==> src/rtl/ps2_host_tx_if.sv <==
// Request/status bundle between a command source and ps2_host_tx.
interface ps2_host_tx_if;
  logic [7:0] tx_data;
  logic       tx_valid;
  logic       tx_ready;
  logic       tx_done;
  logic       tx_err;
  logic [1:0] err_code;
  logic       busy;

  modport master (
    output tx_data, tx_valid,
    input  tx_ready, tx_done, tx_err, err_code, busy
  );

  modport slave (
    input  tx_data, tx_valid,
    output tx_ready, tx_done, tx_err, err_code, busy
  );
endinterface

==> src/rtl/ps2_host_tx.sv <==
// PS/2 host-to-device command transmitter driving open-drain clock/data pins.
// Define PS2_TX_ACK_CHECK_EN to report a missing device ack as tx_err (code 2).
module ps2_host_tx #(
    parameter int INHIBIT_CYCLES = 6000,
    parameter int START_CYCLES   = 16,
    parameter int TIMEOUT_CYCLES = 750000
) (
    input  logic          board_clk,
    input  logic          reset,
    ps2_host_tx_if.slave  host,
    input  logic          ps2_clk_in,
    input  logic          ps2_data_in,
    output logic          ps2_clk_oe,
    output logic          ps2_data_oe
);

    localparam logic [5:0] S_IDLE    = 6'b000001;
    localparam logic [5:0] S_INHIBIT = 6'b000010;
    localparam logic [5:0] S_START   = 6'b000100;
    localparam logic [5:0] S_SHIFT   = 6'b001000;
    localparam logic [5:0] S_ACK     = 6'b010000;
    localparam logic [5:0] S_WAIT    = 6'b100000;

    localparam int PMAX = (INHIBIT_CYCLES > START_CYCLES) ? INHIBIT_CYCLES : START_CYCLES;
    localparam int PW   = $clog2(PMAX + 1);
    localparam int WW   = $clog2(TIMEOUT_CYCLES + 1);

    logic          clk_s1, clk_s2, clk_prev;
    logic          data_s1, data_s2;
    logic [5:0]    state;
    logic [PW-1:0] phase_cnt;
    logic [WW-1:0] wdog;
    logic [9:0]    shreg;
    logic [3:0]    bitcnt;
    logic          data_oe_r;
    logic [1:0]    code_r;
    logic          fall, accept, watched, timeout_hit, line_idle, finish, nack_err;

    // Synchronisers preset high so reset never manufactures a falling edge.
    always_ff @(posedge board_clk) begin
        if (reset) begin
            clk_s1   <= 1'b1;
            clk_s2   <= 1'b1;
            clk_prev <= 1'b1;
            data_s1  <= 1'b1;
            data_s2  <= 1'b1;
        end else begin
            clk_s1   <= ps2_clk_in;
            clk_s2   <= clk_s1;
            clk_prev <= clk_s2;
            data_s1  <= ps2_data_in;
            data_s2  <= data_s1;
        end
    end

    assign fall        = clk_prev & ~clk_s2;
    assign accept      = host.tx_valid && (state == S_IDLE);
    assign watched     = (state == S_SHIFT) || (state == S_ACK) || (state == S_WAIT);
    assign timeout_hit = watched && (wdog == WW'(TIMEOUT_CYCLES));
    assign line_idle   = clk_s2 && data_s2;
    assign finish      = (state == S_WAIT) && line_idle && !timeout_hit;

`ifdef PS2_TX_ACK_CHECK_EN
    logic ack_bad;
    assign nack_err = finish && ack_bad;

    always_ff @(posedge board_clk) begin
        if (reset)
            ack_bad <= 1'b0;
        else if ((state == S_ACK) && fall)
            ack_bad <= data_s2;
    end
`else
    assign nack_err = 1'b0;
`endif

    assign host.tx_ready = (state == S_IDLE);
    assign host.busy     = (state != S_IDLE);
    assign host.tx_done  = finish && !nack_err;
    assign host.tx_err   = timeout_hit || nack_err;
    // Error code is shown live in the pulse cycle and held from the register afterwards.
    assign host.err_code = timeout_hit ? 2'd1 : (nack_err ? 2'd2 : code_r);

    assign ps2_clk_oe  = (state == S_INHIBIT) || (state == S_START);
    assign ps2_data_oe = data_oe_r && !timeout_hit;

    always_ff @(posedge board_clk) begin
        if (reset) begin
            state     <= S_IDLE;
            phase_cnt <= '0;
            wdog      <= '0;
            shreg     <= '0;
            bitcnt    <= '0;
            data_oe_r <= 1'b0;
            code_r    <= 2'd0;
        end else begin
            if (!watched || fall)
                wdog <= '0;
            else
                wdog <= wdog + 1'b1;

            case (state)
                S_IDLE: begin
                    if (accept) begin
                        state     <= S_INHIBIT;
                        shreg     <= {1'b1, ~^host.tx_data, host.tx_data};
                        phase_cnt <= '0;
                        code_r    <= 2'd0;
                    end
                end
                S_INHIBIT: begin
                    if (phase_cnt == PW'(INHIBIT_CYCLES - 1)) begin
                        state     <= S_START;
                        phase_cnt <= '0;
                        data_oe_r <= 1'b1;
                    end else begin
                        phase_cnt <= phase_cnt + 1'b1;
                    end
                end
                S_START: begin
                    if (phase_cnt == PW'(START_CYCLES - 1)) begin
                        state  <= S_SHIFT;
                        bitcnt <= '0;
                    end else begin
                        phase_cnt <= phase_cnt + 1'b1;
                    end
                end
                S_SHIFT: begin
                    // Falls 1..10 present D0..D7, parity, stop from the LSB of the frame.
                    if (fall) begin
                        data_oe_r <= ~shreg[0];
                        shreg     <= shreg >> 1;
                        bitcnt    <= bitcnt + 1'b1;
                        if (bitcnt == 4'd9)
                            state <= S_ACK;
                    end
                end
                S_ACK: begin
                    if (fall)
                        state <= S_WAIT;
                end
                S_WAIT: begin
                    if (line_idle) begin
                        state  <= S_IDLE;
                        code_r <= nack_err ? 2'd2 : 2'd0;
                    end
                end
                default: state <= S_IDLE;
            endcase

            if (timeout_hit) begin
                state     <= S_IDLE;
                data_oe_r <= 1'b0;
                code_r    <= 2'd1;
            end
        end
    end

endmodule

==> src/flat_wrapper.sv <==
// flat-port wrapper written by rule: the top's interface ports become plain ports
module ps2_host_tx_flat 
#(
    parameter int INHIBIT_CYCLES = 6000,
    parameter int START_CYCLES   = 16,
    parameter int TIMEOUT_CYCLES = 750000
)
  (board_clk, reset, ps2_clk_in, ps2_data_in, ps2_clk_oe, ps2_data_oe, host_tx_data, host_tx_valid, host_tx_ready, host_tx_done, host_tx_err, host_err_code, host_busy);
  ps2_host_tx_if host_i ();
  input  logic board_clk;
  input  logic reset;
  input  logic ps2_clk_in;
  input  logic ps2_data_in;
  output logic ps2_clk_oe;
  output logic ps2_data_oe;
  input wire logic [$bits(host_i.tx_data)-1:0] host_tx_data;
  input wire logic [$bits(host_i.tx_valid)-1:0] host_tx_valid;
  output wire logic [$bits(host_i.tx_ready)-1:0] host_tx_ready;
  output wire logic [$bits(host_i.tx_done)-1:0] host_tx_done;
  output wire logic [$bits(host_i.tx_err)-1:0] host_tx_err;
  output wire logic [$bits(host_i.err_code)-1:0] host_err_code;
  output wire logic [$bits(host_i.busy)-1:0] host_busy;
  assign host_i.tx_data = host_tx_data;
  assign host_i.tx_valid = host_tx_valid;
  assign host_tx_ready = host_i.tx_ready;
  assign host_tx_done = host_i.tx_done;
  assign host_tx_err = host_i.tx_err;
  assign host_err_code = host_i.err_code;
  assign host_busy = host_i.busy;
  ps2_host_tx #(.INHIBIT_CYCLES(INHIBIT_CYCLES), .START_CYCLES(START_CYCLES), .TIMEOUT_CYCLES(TIMEOUT_CYCLES)) u_core (.board_clk(board_clk), .reset(reset), .host(host_i), .ps2_clk_in(ps2_clk_in), .ps2_data_in(ps2_data_in), .ps2_clk_oe(ps2_clk_oe), .ps2_data_oe(ps2_data_oe));
endmodule
==> config.mk <==
export PLATFORM = ihp-sg13g2
export DESIGN_NAME = ps2_host_tx_flat
export DESIGN_NICKNAME = d
export VERILOG_FILES = /design/src/rtl/ps2_host_tx_if.sv /design/src/rtl/ps2_host_tx.sv /design/src/flat_wrapper.sv
export SDC_FILE = /design/constraint.sdc
export NUM_CORES = 1
export LEC_CHECK = 0
export ABC_AREA = 1
export ABC_CLOCK_PERIOD_IN_PS = 1500
export BUFFER_PORTS_ARGS = -buffer_cell sg13g2_buf_4
export CAP_MARGIN = 20
export CORE_MARGIN = 25
export CORE_UTILIZATION = 54
export CTS_CLUSTER_SIZE = 5
export DETAILED_ROUTE_END_ITERATION = 12
export MAX_ROUTING_LAYER = Metal4
export PLACE_DENSITY_LB_ADDON = 0.05
export SLEW_MARGIN = 25
export SYNTH_ARGS = -nofsm -noshare
export SYNTH_HDL_FRONTEND = slang
export SYNTH_SLANG_ARGS = --single-unit
==> constraint.sdc <==
create_clock -name board_clk -period 1.5 [get_ports board_clk]
set_input_delay 0.3 -clock board_clk [delete_from_list [all_inputs] [get_ports board_clk]]
set_output_delay 0.3 -clock board_clk [all_outputs]
set_load 0.01 [all_outputs]
==> flow_metrics.env, run 1 <==
export IMPL_grt_usage_pct=8.33
export IMPL_report_final_slew_viol_count=0
export IMPL_viasPerCell=5.40
export IMPL_powerDensity_nw_per_um2=629
export IMPL_worstSkewPairLatency_ns=0.33
export IMPL_synth_seq_cells=60
export IMPL_postSynthAreaPerCell_sq_um=14.8
export IMPL_worst_setup_path_type="reg -> out"
export IMPL_boundaryPins=21
export IMPL_critPathArrivalTime_ns=1.26
export IMPL_global_route_peak_usage_layer="Metal2"
export IMPL_drc=0
export IMPL_worst_path_most_repeated_cell="nor2_2"
export IMPL_whs_path_depth=2
export IMPL_reg2reg_setup_slack_ns=-0.02
export IMPL_timing_critical_path_required_ns=1.20
export IMPL_layout_drive_gt1_share_pct=21.0
export IMPL_timing_worst_slew_pin_value_ns=0.215
export IMPL_leakage_nw=199
export IMPL_rsz0062_at_grt="yes"
export IMPL_crit_path_max_incr_delay_ns=0.19
export IMPL_antenna_found_initial=0
export IMPL_worst_r2r_cell_count=13
export IMPL_final_nets=544
export IMPL_tritoncts_num_sinks=60
export IMPL_crit_reg2reg_launch="u_core.wdog[0]$_SDFF_PP0_"
export IMPL_die_wd_um=153
export IMPL_die_area_sq_um=23300
export IMPL_floorplan_tapcells=0
export IMPL_syn_cell_area_sq_um=5680
export IMPL_post_synth_num_cell_types=27
export IMPL_list_of_cells_traversed_by_the_critical_path="nor2_2, inv_2, nor4_2, nor2_2, a21oi_2, or2_1, buf_8"
export IMPL_max_vdd_ir_drop_v=0.00623
export IMPL_timing_hold_worst_class="in -> reg"
export IMPL_fanout_violations=1
export IMPL_synth_yosys_warnings=1
export IMPL_finalPower_w=0.00469
export IMPL_cts_hold_buffers_added=0
export IMPL_cts_made_buffers=17
export IMPL_clk_root_buffer_cell="buf_4"
export IMPL_groute_layer_metal3_usage_pct=9.84
export IMPL_grt_start_max_net_pins=17
export IMPL_slew_headroom_pct=91.4
export IMPL_grt_pass1_vias=2829
export IMPL_setup_worst_path_end_class="primary output"
export IMPL_timing_final_setup_violations=4
export IMPL_hold_end="u_core.clk_s1$_SDFF_PP1_"
export IMPL_initial_core_util_pct=56.8
export IMPL_fraction_of_the_yosys_area_taken_by_sequential_cells_pct=51.7
export IMPL_hpwl_mm=7.22
export IMPL_syn2layout_area_growth_pct=31.3
export IMPL_std_cell_rows=26
export IMPL_wl_per_cell_um=18.8
export IMPL_final_period_minus_worst_setup_slack_ns=1.56
export IMPL_grt_use_metal4_pct=0
export IMPL_max_clock_freq_mhz=640
export IMPL_design_area_sq_um=7460
export IMPL_critPathLaunchType="flip-flop"
export IMPL_num_antenna_cells=0
export IMPL_htree_levels=4
export IMPL_first_iter_violations=146
export IMPL_setup_ws_ns=-0.0627
export IMPL_rr_endpoint="u_core.wdog[13]$_SDFF_PP0_"
export IMPL_ctsLongestPathBuffers=2
export IMPL_synth_flop_cell="dfrbpq_1"
export IMPL_wirelength_mm=10.0
export IMPL_globalRoute_totalOverflow=0
export IMPL_route_vias_total=2880
export IMPL_die_height_um=153
export IMPL_ant_nets=0
export IMPL_worstHoldStart="ps2_clk_in"
export IMPL_final_setup_tns_ns=-0.132
export IMPL_final_period_utilization_pct=104
export IMPL_worst_setup_hold_path_clk_slew_ns=0.03
export IMPL_timing_hold_violations_final=0
export IMPL_portBuffers=19
export IMPL_first_pass_grt_wire_length_mm=16.1
export IMPL_tritoncts="built"
export IMPL_pre_cts_ws_ns=-0.00455
export IMPL_outcome="finished, violations left"
export IMPL_finClkSkew_ns=0.00516
export IMPL_violations="fanout limit, setup timing"
export IMPL_fin_worst_hold_slack_ns=0.125
export IMPL_post_dp_cell_area_sq_um=6540
export IMPL_worstPathMaxFanout=4
export IMPL_firstDrtPassIters=4
export IMPL_netlist_instances=383
export IMPL_grt_util_metal2_pct=14.7
export IMPL_floorplan_core_area_sq_um=10000
export IMPL_cap_viol_max_count=0
export IMPL_gp_routability_congestion=0.593
export IMPL_cp_slowest_cell="dfrbpq_2"
==> cell usage after synthesis (all sizes together), types with 8 or more instances <==
cell,n,share of area [%]
a21oi,36,5.7
and2,8,1.3
buf,9,1.2
dfrbpq,60,52
inv,50,4.8
nand2,48,6.1
nand3,11,1.8
nand4,9,1.7
nor2,45,5.7
nor2b,12,2.0
nor3,29,5.1
nor4,11,2.3
o21ai,21,3.4
==> timing repair <==
item | 4_1_cts | 5_1_grt
gates resized for setup | 26 | 47
pin swaps | 6 | 11
setup buffers | 14 | 18
setup endpoints to repair | 10 | 43
==> critical path: cells and delay by family (launching register included) <==
family                 cells  cell delay, ns
AO/OA/AOI/OAI              1            0.13
buffers and inverters      2            0.13
flip-flops                 1            0.19
AND/OR/NAND/NOR            4            0.49
==> worst max-delay path by stage <==
stage	from	end	cells past startpoint
global route	u_core.state[2]$_SDFFE_PP0P_	host_err_code[0]	7
global placement	u_core.state[1]$_SDFFE_PP0P_	u_core.shreg[3]$_SDFFE_PP0P_	10
finish	u_core.state[2]$_SDFFE_PP0P_	host_err_code[0]	7
floorplan	u_core.wdog[0]$_SDFF_PP0_	u_core.wdog[19]$_SDFF_PP0_	9
CTS	u_core.wdog[7]$_SDFF_PP0_	host_err_code[0]	8
detailed placement	u_core.wdog[0]$_SDFF_PP0_	u_core.wdog[19]$_SDFF_PP0_	9
==> per-layer routing <==
metal	vias up	wire, um
Metal1	1550	-
Metal2	1259	5250
Metal3	71	4460
Metal4	0	324
Metal5	-	0
==> cell families after synthesis <==
kind of cell / after synthesis / synth area share [%]
compound gates: 64 / 10.6
xor+xnor: 11 / 2.81
buf+inv: 59 / 5.97
flops: 60 / 51.7
other cells: 2 / 0.255
simple gates: 187 / 28.7
==> flip-flops by register name, summed over array words and instances (netlist names) <==
signal            count
u_core.clk_s2         1
u_core.data_oe_r      1
u_core.data_s1        1
u_core.wdog          20
u_core.state          6
u_core.clk_s1         1
u_core.bitcnt         4
u_core.phase_cnt     13
u_core.data_s2        1
u_core.code_r         1
u_core.shreg         10
u_core.clk_prev       1
==> report_power, final <==
part | switching [W] | internal, W
Combinational | 0.000541 | 0.000391
Clock | 0.000459 | 0.000810
Sequential | 0.0000687 | 0.00242
Total | 0.00107 | 0.00363
==> final cells by class <==
type / count / area, sq um
clock buffer: 17 / 392
fill: 463 / 2540
timing repair buffer: 79 / 793
inverter: 50 / 294
clock inverter: 4 / 21.8
sequential: 60 / 2960
multi-input combinational: 262 / 2560
tie: 61 / 443
==> stage by stage <==
step,instances,utilization (%)
after floorplan,442,-
after global placement,481,65.3
after detailed placement,481,65.3
after CTS,516,71.8
after global routing,533,74.6
final,533,74.6
==> cell usage in the layout, fill, tap and decap left out, types with 3 or more instances in the layout <==
master	instances
tiehi	60
dfrbpq_1	48
inv_1	42
buf_1	42
nand2_1	41
nor2_1	36
a21oi_1	35
nor3_1	22
o21ai_1	21
buf_4	21
buf_8	19
buf_2	14
inv_2	12
dfrbpq_2	12
nand3_1	11
nor2b_1	11
nor2_2	9
nand4_1	9
nor4_2	8
and2_1	8
nand2_2	7
nor3_2	7
xnor2_1	7
and3_1	6
nand2b_1	6
xor2_1	4
nor4_1	3
a21o_1	3
a22oi_1	3
(Power assumes the default switching activity.)
==> run 2, diff against run 1 <==
--- a/config.mk
+++ b/config.mk
@@ -13,6 +13,7 @@
 export CORE_UTILIZATION = 54
 export CTS_CLUSTER_SIZE = 5
 export DETAILED_ROUTE_END_ITERATION = 12
+export GPL_TIMING_DRIVEN = 0
 export MAX_ROUTING_LAYER = Metal4
 export PLACE_DENSITY_LB_ADDON = 0.05
 export SLEW_MARGIN = 25
==> flow_metrics.env, run 2 (synthesis results as in run 1) <==
export IMPL_setup_worst_path_end_class="primary output"
export IMPL_outcome="finished, violations left"
export IMPL_gp_routability_congestion=0.612
export IMPL_ant_nets=0
export IMPL_antenna_found_initial=0
export IMPL_max_flop_register="u_core.wdog"
export IMPL_wirelength_mm=10.9
export IMPL_max_ffs_per_register=20
export IMPL_std_cell_rows=26
export IMPL_cts_hold_buffers_added=0
export IMPL_numPlacedInstances=468
export IMPL_first_pass_grt_wire_length_mm=17.1
export IMPL_violations="fanout limit, setup timing"
export IMPL_boundaryPins=21
export IMPL_grt_start_max_net_pins=17
export IMPL_final_setup_tns_ns=-0.271
export IMPL_ctsLongestPathBuffers=2
export IMPL_fin_cells=546
export IMPL_layout_drive_gt1_share_pct=21.4
export IMPL_mostFrequentLayoutCell="tiehi"
export IMPL_worst_setup_path_type="reg -> out"
export IMPL_die_height_um=153
export IMPL_portBuffers=19
export IMPL_leakage_nw=198
export IMPL_syn2layout_area_growth_pct=35.0
export IMPL_whs_path_depth=2
export IMPL_finalPower_w=0.00495
export IMPL_worstSkewPairLatency_ns=0.33
export IMPL_worst_setup_hold_path_clk_slew_ns=0.03
export IMPL_cp_slowest_cell="dfrbpq_2"
export IMPL_drc=0
export IMPL_wl_per_cell_um=19.9
export IMPL_worst_path_buf_inv=2
export IMPL_biggestRegsByFlops="u_core.wdog: 20 flops, u_core.phase_cnt: 13 flops, u_core.shreg: 10 flops"
export IMPL_list_of_cells_traversed_by_the_critical_path="nor2_2, inv_2, nor4_2, nor2_2, a21oi_2, or2_1, buf_8"
export IMPL_timing_worst_slew_pin_value_ns=0.230
export IMPL_powerDensity_nw_per_um2=646
export IMPL_post_dp_cell_area_sq_um=6440
export IMPL_die_area_sq_um=23300
export IMPL_num_antenna_cells=0
export IMPL_fanout_violations=1
export IMPL_timing_hold_violations_final=0
export IMPL_slew_headroom_pct=90.8
export IMPL_first_iter_violations=178
export IMPL_rsz0062_at_grt="yes"
export IMPL_tritoncts_num_sinks=60
export IMPL_clk_root_buffer_cell="buf_4"
export IMPL_critPathArrivalTime_ns=1.28
export IMPL_worstSetupPathDepth=7
export IMPL_final_nets=557
export IMPL_layout_filler_cells=418
export IMPL_firstDrtPassIters=4
export IMPL_worstPathMaxFanout=4
export IMPL_floorplan_core_area_sq_um=10000
export IMPL_final_period_minus_worst_setup_slack_ns=1.58
export IMPL_globalRoute_totalOverflow=0
export IMPL_report_final_slew_viol_count=0
export IMPL_design_area_sq_um=7670
export IMPL_timing_critical_path_required_ns=1.20
export IMPL_die_wd_um=153
export IMPL_final_period_utilization_pct=105
export IMPL_timing_hold_worst_class="in -> reg"
export IMPL_finClkSkew_ns=0.00296
export IMPL_crit_path_max_incr_delay_ns=0.19
export IMPL_cap_viol_max_count=0
export IMPL_timing_final_setup_violations=8
export IMPL_critical_path_top_delay_family="simple AND/OR/NAND/NOR gates"
export IMPL_worst_path_most_repeated_cell="nor2_2"
export IMPL_max_clock_freq_mhz=632
export IMPL_worst_r2r_cell_count=9
export IMPL_hpwl_mm=7.31
export IMPL_layout_common_cells="60 x tiehi, 57 x buf_1, 50 x dfrbpq_1"
export IMPL_initial_core_util_pct=56.8
export IMPL_route_vias_total=2992
export IMPL_critPathLaunchType="flip-flop"
export IMPL_max_vdd_ir_drop_v=0.00650
export IMPL_grt_pass1_vias=2875
export IMPL_grt_usage_pct=8.88
export IMPL_htree_levels=4
export IMPL_viasPerCell=5.48
export IMPL_floorplan_tapcells=0
export IMPL_tritoncts="built"
export IMPL_cts_made_buffers=17
export IMPL_setup_ws_ns=-0.0819
[run 2: final timing paths]
check,slack (ns),from,end
worst max-delay path,-0.08,u_core.state[1]$_SDFFE_PP0P_,host_err_code[0]
worst min-delay path,0.12,reset,u_core.bitcnt[1]$_SDFFE_PP0P_
worst max register to register,-0.04,u_core.wdog[0]$_SDFF_PP0_,u_core.wdog[19]$_SDFF_PP0_
worst min register to register,0.27,u_core.clk_s1$_SDFF_PP1_,u_core.clk_s2$_SDFF_PP1_
[run 2: repair_timing]
action / in CTS / in global routing
setup endpoints to repair: 51 / 46
setup buffers: 34 / 29
pin swaps: 21 / 29
resized for setup: 38 / 48
endpoints found under the hold margin: 0 / 0
[run 2: per-stage QoR]
step	hold slack, ns	util (%)	setup WS, ns
3_5_place_dp	0.259	64.4	-0.386
5_1_grt	0.0962	76.7	-0.204
6_report	0.121	76.7	-0.0819
3_3_place_gp	0.254	63.9	-0.257
2_1_floorplan	0.253	-	0.00987
4_1_cts	0.110	72.4	-0.0911
[run 2: final cells by class]
class | count | area (sq um) | area share [%]
Buffer | 9 | 102 | 1.32
Clock buffer | 17 | 392 | 5.11
Clock inverter | 4 | 21.8 | 0.284
Inverter | 50 | 299 | 3.90
Multi-Input combinational cell | 262 | 2600 | 33.9
Sequential cell | 60 | 2960 | 38.6
Tie cell | 61 | 443 | 5.77
Timing Repair Buffer | 83 | 853 | 11.1
[run 2: power breakdown]
part | internal, W | switching (W)
logic | 0.000562 | 0.000631
registers | 0.00242 | 0.0000702
clock network | 0.000810 | 0.000456
total | 0.00380 | 0.00116
[run 2: layer usage]
| layer | global-route usage (%) | wire length (um) | vias to the layer above |
|---|---|---|---|
| Metal5 | - | 0 | - |
| Metal4 | 0.211 | 654 | 0 |
| Metal3 | 9.95 | 4610 | 104 |
| Metal2 | 16.2 | 5630 | 1311 |
| Metal1 | - | - | 1577 |
==> run 3, diff against run 2 <==
--- a/config.mk
+++ b/config.mk
@@ -16,6 +16,7 @@
 export GPL_TIMING_DRIVEN = 0
 export MAX_ROUTING_LAYER = Metal4
 export PLACE_DENSITY_LB_ADDON = 0.05
+export REMOVE_ABC_BUFFERS = 1
 export SLEW_MARGIN = 25
 export SYNTH_ARGS = -nofsm -noshare
 export SYNTH_HDL_FRONTEND = slang
==> flow_metrics.env, run 3 (synthesis results as in run 1) <==
export IMPL_outcome="finished, violations left"
export IMPL_violations="fanout limit, setup timing"
export IMPL_std_cell_rows=26
export IMPL_cp_slowest_cell="dfrbpq_2"
export IMPL_crit_reg2reg_launch="u_core.wdog[0]$_SDFF_PP0_"
export IMPL_timing_critical_path_required_ns=1.20
export IMPL_finalPower_w=0.00501
export IMPL_ant_nets=0
export IMPL_max_clock_freq_mhz=610
export IMPL_powerDensity_nw_per_um2=641
export IMPL_reg2reg_setup_slack_ns=-0.05
export IMPL_critPathArrivalTime_ns=1.34
export IMPL_grt_start_max_net_pins=17
export IMPL_max_flop_register="u_core.wdog"
export IMPL_mostFrequentLayoutCell="buf_1"
export IMPL_grt_usage_pct=8.86
export IMPL_critPathLaunchType="flip-flop"
export IMPL_floorplan_core_area_sq_um=10000
export IMPL_max_ffs_per_register=20
export IMPL_list_of_cells_traversed_by_the_critical_path="nor2_2, inv_2, nor4_2, buf_4, nor2_2, a21oi_2, or2_1, buf_8"
export IMPL_final_setup_tns_ns=-0.618
export IMPL_sequentialPowerShare_pct=49.7
export IMPL_tritoncts="built"
export IMPL_worst_setup_path_startpoint="u_core.state[1]$_SDFFE_PP0P_"
export IMPL_route_vias_total=3102
export IMPL_viasPerCell=5.49
export IMPL_final_nets=576
export IMPL_gp_routability_congestion=0.582
export IMPL_power_internal_w=0.00381
export IMPL_setup_worst_path_end_class="primary output"
export IMPL_firstDrtPassIters=5
export IMPL_clk_root_buffer_cell="buf_4"
export IMPL_finClkSkew_ns=0.00967
export IMPL_timing_final_setup_violations=11
export IMPL_antenna_found_initial=0
export IMPL_netSwitchingPower_w=0.00121
export IMPL_final_period_utilization_pct=109
export IMPL_setup_ws_ns=-0.139
export IMPL_timing_hold_worst_class="in -> reg"
export IMPL_worstPathMaxFanout=4
export IMPL_die_area_sq_um=23300
export IMPL_rr_endpoint="u_core.wdog[17]$_SDFF_PP0_"
export IMPL_portBuffers=19
export IMPL_final_period_minus_worst_setup_slack_ns=1.64
export IMPL_crit_path_max_incr_delay_ns=0.19
export IMPL_die_wd_um=153
export IMPL_timing_worst_slew_pin_value_ns=0.216
export IMPL_globalRoute_totalOverflow=0
export IMPL_fin_cells=565
export IMPL_report_final_slew_viol_count=0
export IMPL_rsz0062_at_grt="yes"
export IMPL_cap_viol_max_count=0
export IMPL_ctsLongestPathBuffers=2
export IMPL_cts_hold_buffers_added=0
export IMPL_max_vdd_ir_drop_v=0.00535
export IMPL_boundaryPins=21
export IMPL_numPlacedInstances=467
export IMPL_worstHoldStart="ps2_clk_in"
export IMPL_cts_made_buffers=17
export IMPL_grt_pass1_vias=2910
export IMPL_wirelength_mm=11.2
export IMPL_fin_worst_hold_slack_ns=0.118
export IMPL_comb_power_share_pct=24.7
export IMPL_worst_path_most_repeated_cell="nor2_2"
export IMPL_worst_setup_hold_path_clk_slew_ns=0.03
export IMPL_leakage_nw=191
export IMPL_slew_headroom_pct=91.4
export IMPL_initial_core_util_pct=56.8
export IMPL_cp_endpoint="host_err_code[0]"
export IMPL_wl_per_cell_um=19.8
export IMPL_netSwitchingFraction_pct=24.1
export IMPL_floorplan_tapcells=0
export IMPL_timing_hold_violations_final=0
export IMPL_die_height_um=153
export IMPL_hpwl_mm=6.93
export IMPL_htree_levels=4
export IMPL_biggestRegsByFlops="u_core.wdog: 20 flops, u_core.phase_cnt: 13 flops, u_core.shreg: 10 flops"
export IMPL_drc=0
export IMPL_power_frac_clock_pct=25.6
export IMPL_syn2layout_area_growth_pct=37.6
export IMPL_layout_drive_gt1_share_pct=22.7
export IMPL_worst_r2r_cell_count=11
export IMPL_first_iter_violations=210
export IMPL_worst_setup_path_type="reg -> out"
export IMPL_fanout_violations=1
export IMPL_layout_common_cells="71 x buf_1, 60 x tiehi, 49 x dfrbpq_1"
export IMPL_tritoncts_num_sinks=60
export IMPL_worstSkewPairLatency_ns=0.34
export IMPL_first_pass_grt_wire_length_mm=17.2
export IMPL_num_antenna_cells=0
run 3: area by class of cell:
| cell class | count | area, sq um |
|---|---|---|
| clock inverters | 4 | 21.8 |
| fillers | 406 | 2180 |
| tie cells | 61 | 443 |
| flip-flops and latches | 60 | 2960 |
| clock buffers | 17 | 392 |
| multi-input cells | 262 | 2620 |
| inverters | 50 | 298 |
| repair buffers | 111 | 1090 |
run 3: metrics by stage:
step	cell area [sq um]	util (%)	setup WS [ns]
floorplan	6050	-	-0.814
global placement	6320	63.2	-1.60
detailed placement	6430	64.3	-0.413
CTS	7290	72.9	-0.160
global route	7820	78.2	-0.257
finish	7820	78.2	-0.139
run 3: what timing repair did:
action | CTS | global route
resized for setup | 32 | 62
setup endpoints to repair | 49 | 49
setup buffers | 42 | 54
pin swaps | 14 | 37
gates cloned | 0 | 0
run 3: worst min-delay path by stage:
stage                           endpoint  slack [ns]  depth (start not counted)
2_1_floorplan   u_core.clk_s2$_SDFF_PP1_        0.25                          1
3_3_place_gp    u_core.clk_s2$_SDFF_PP1_        0.25                          1
3_5_place_dp   u_core.data_s2$_SDFF_PP1_        0.26                          1
4_1_cts         u_core.clk_s1$_SDFF_PP1_        0.12                          2
5_1_grt         u_core.clk_s1$_SDFF_PP1_        0.11                          2
6_report        u_core.clk_s1$_SDFF_PP1_        0.12                          2
run 3: power by group through the flow:
stage,clock (W),sequential [W],combinational [W]
5_1_grt,0.00137,0.00250,0.00135
3_5_place_dp,0,0.00250,0.000752
4_1_cts,0.00129,0.00249,0.000844
3_3_place_gp,0,0.00250,0.000698
6_report,0.00128,0.00249,0.00124
2_1_floorplan,0,0.00248,0.000487
run 3: worst max-delay path, delay by kind of cell (launching register included):
family	cells	cell delay [ns]
AO/OA/AOI/OAI	1	0.11
buffers and inverters	3	0.29
AND/OR/NAND/NOR	4	0.40
flip-flops	1	0.19
run 3: metal layers:
layer	track usage (%)	up-vias	routed length, um
Metal5	-	-	0
Metal4	0.346	0	679
Metal3	9.96	132	4800
Metal2	16.0	1356	5720
Metal1	-	1614	-
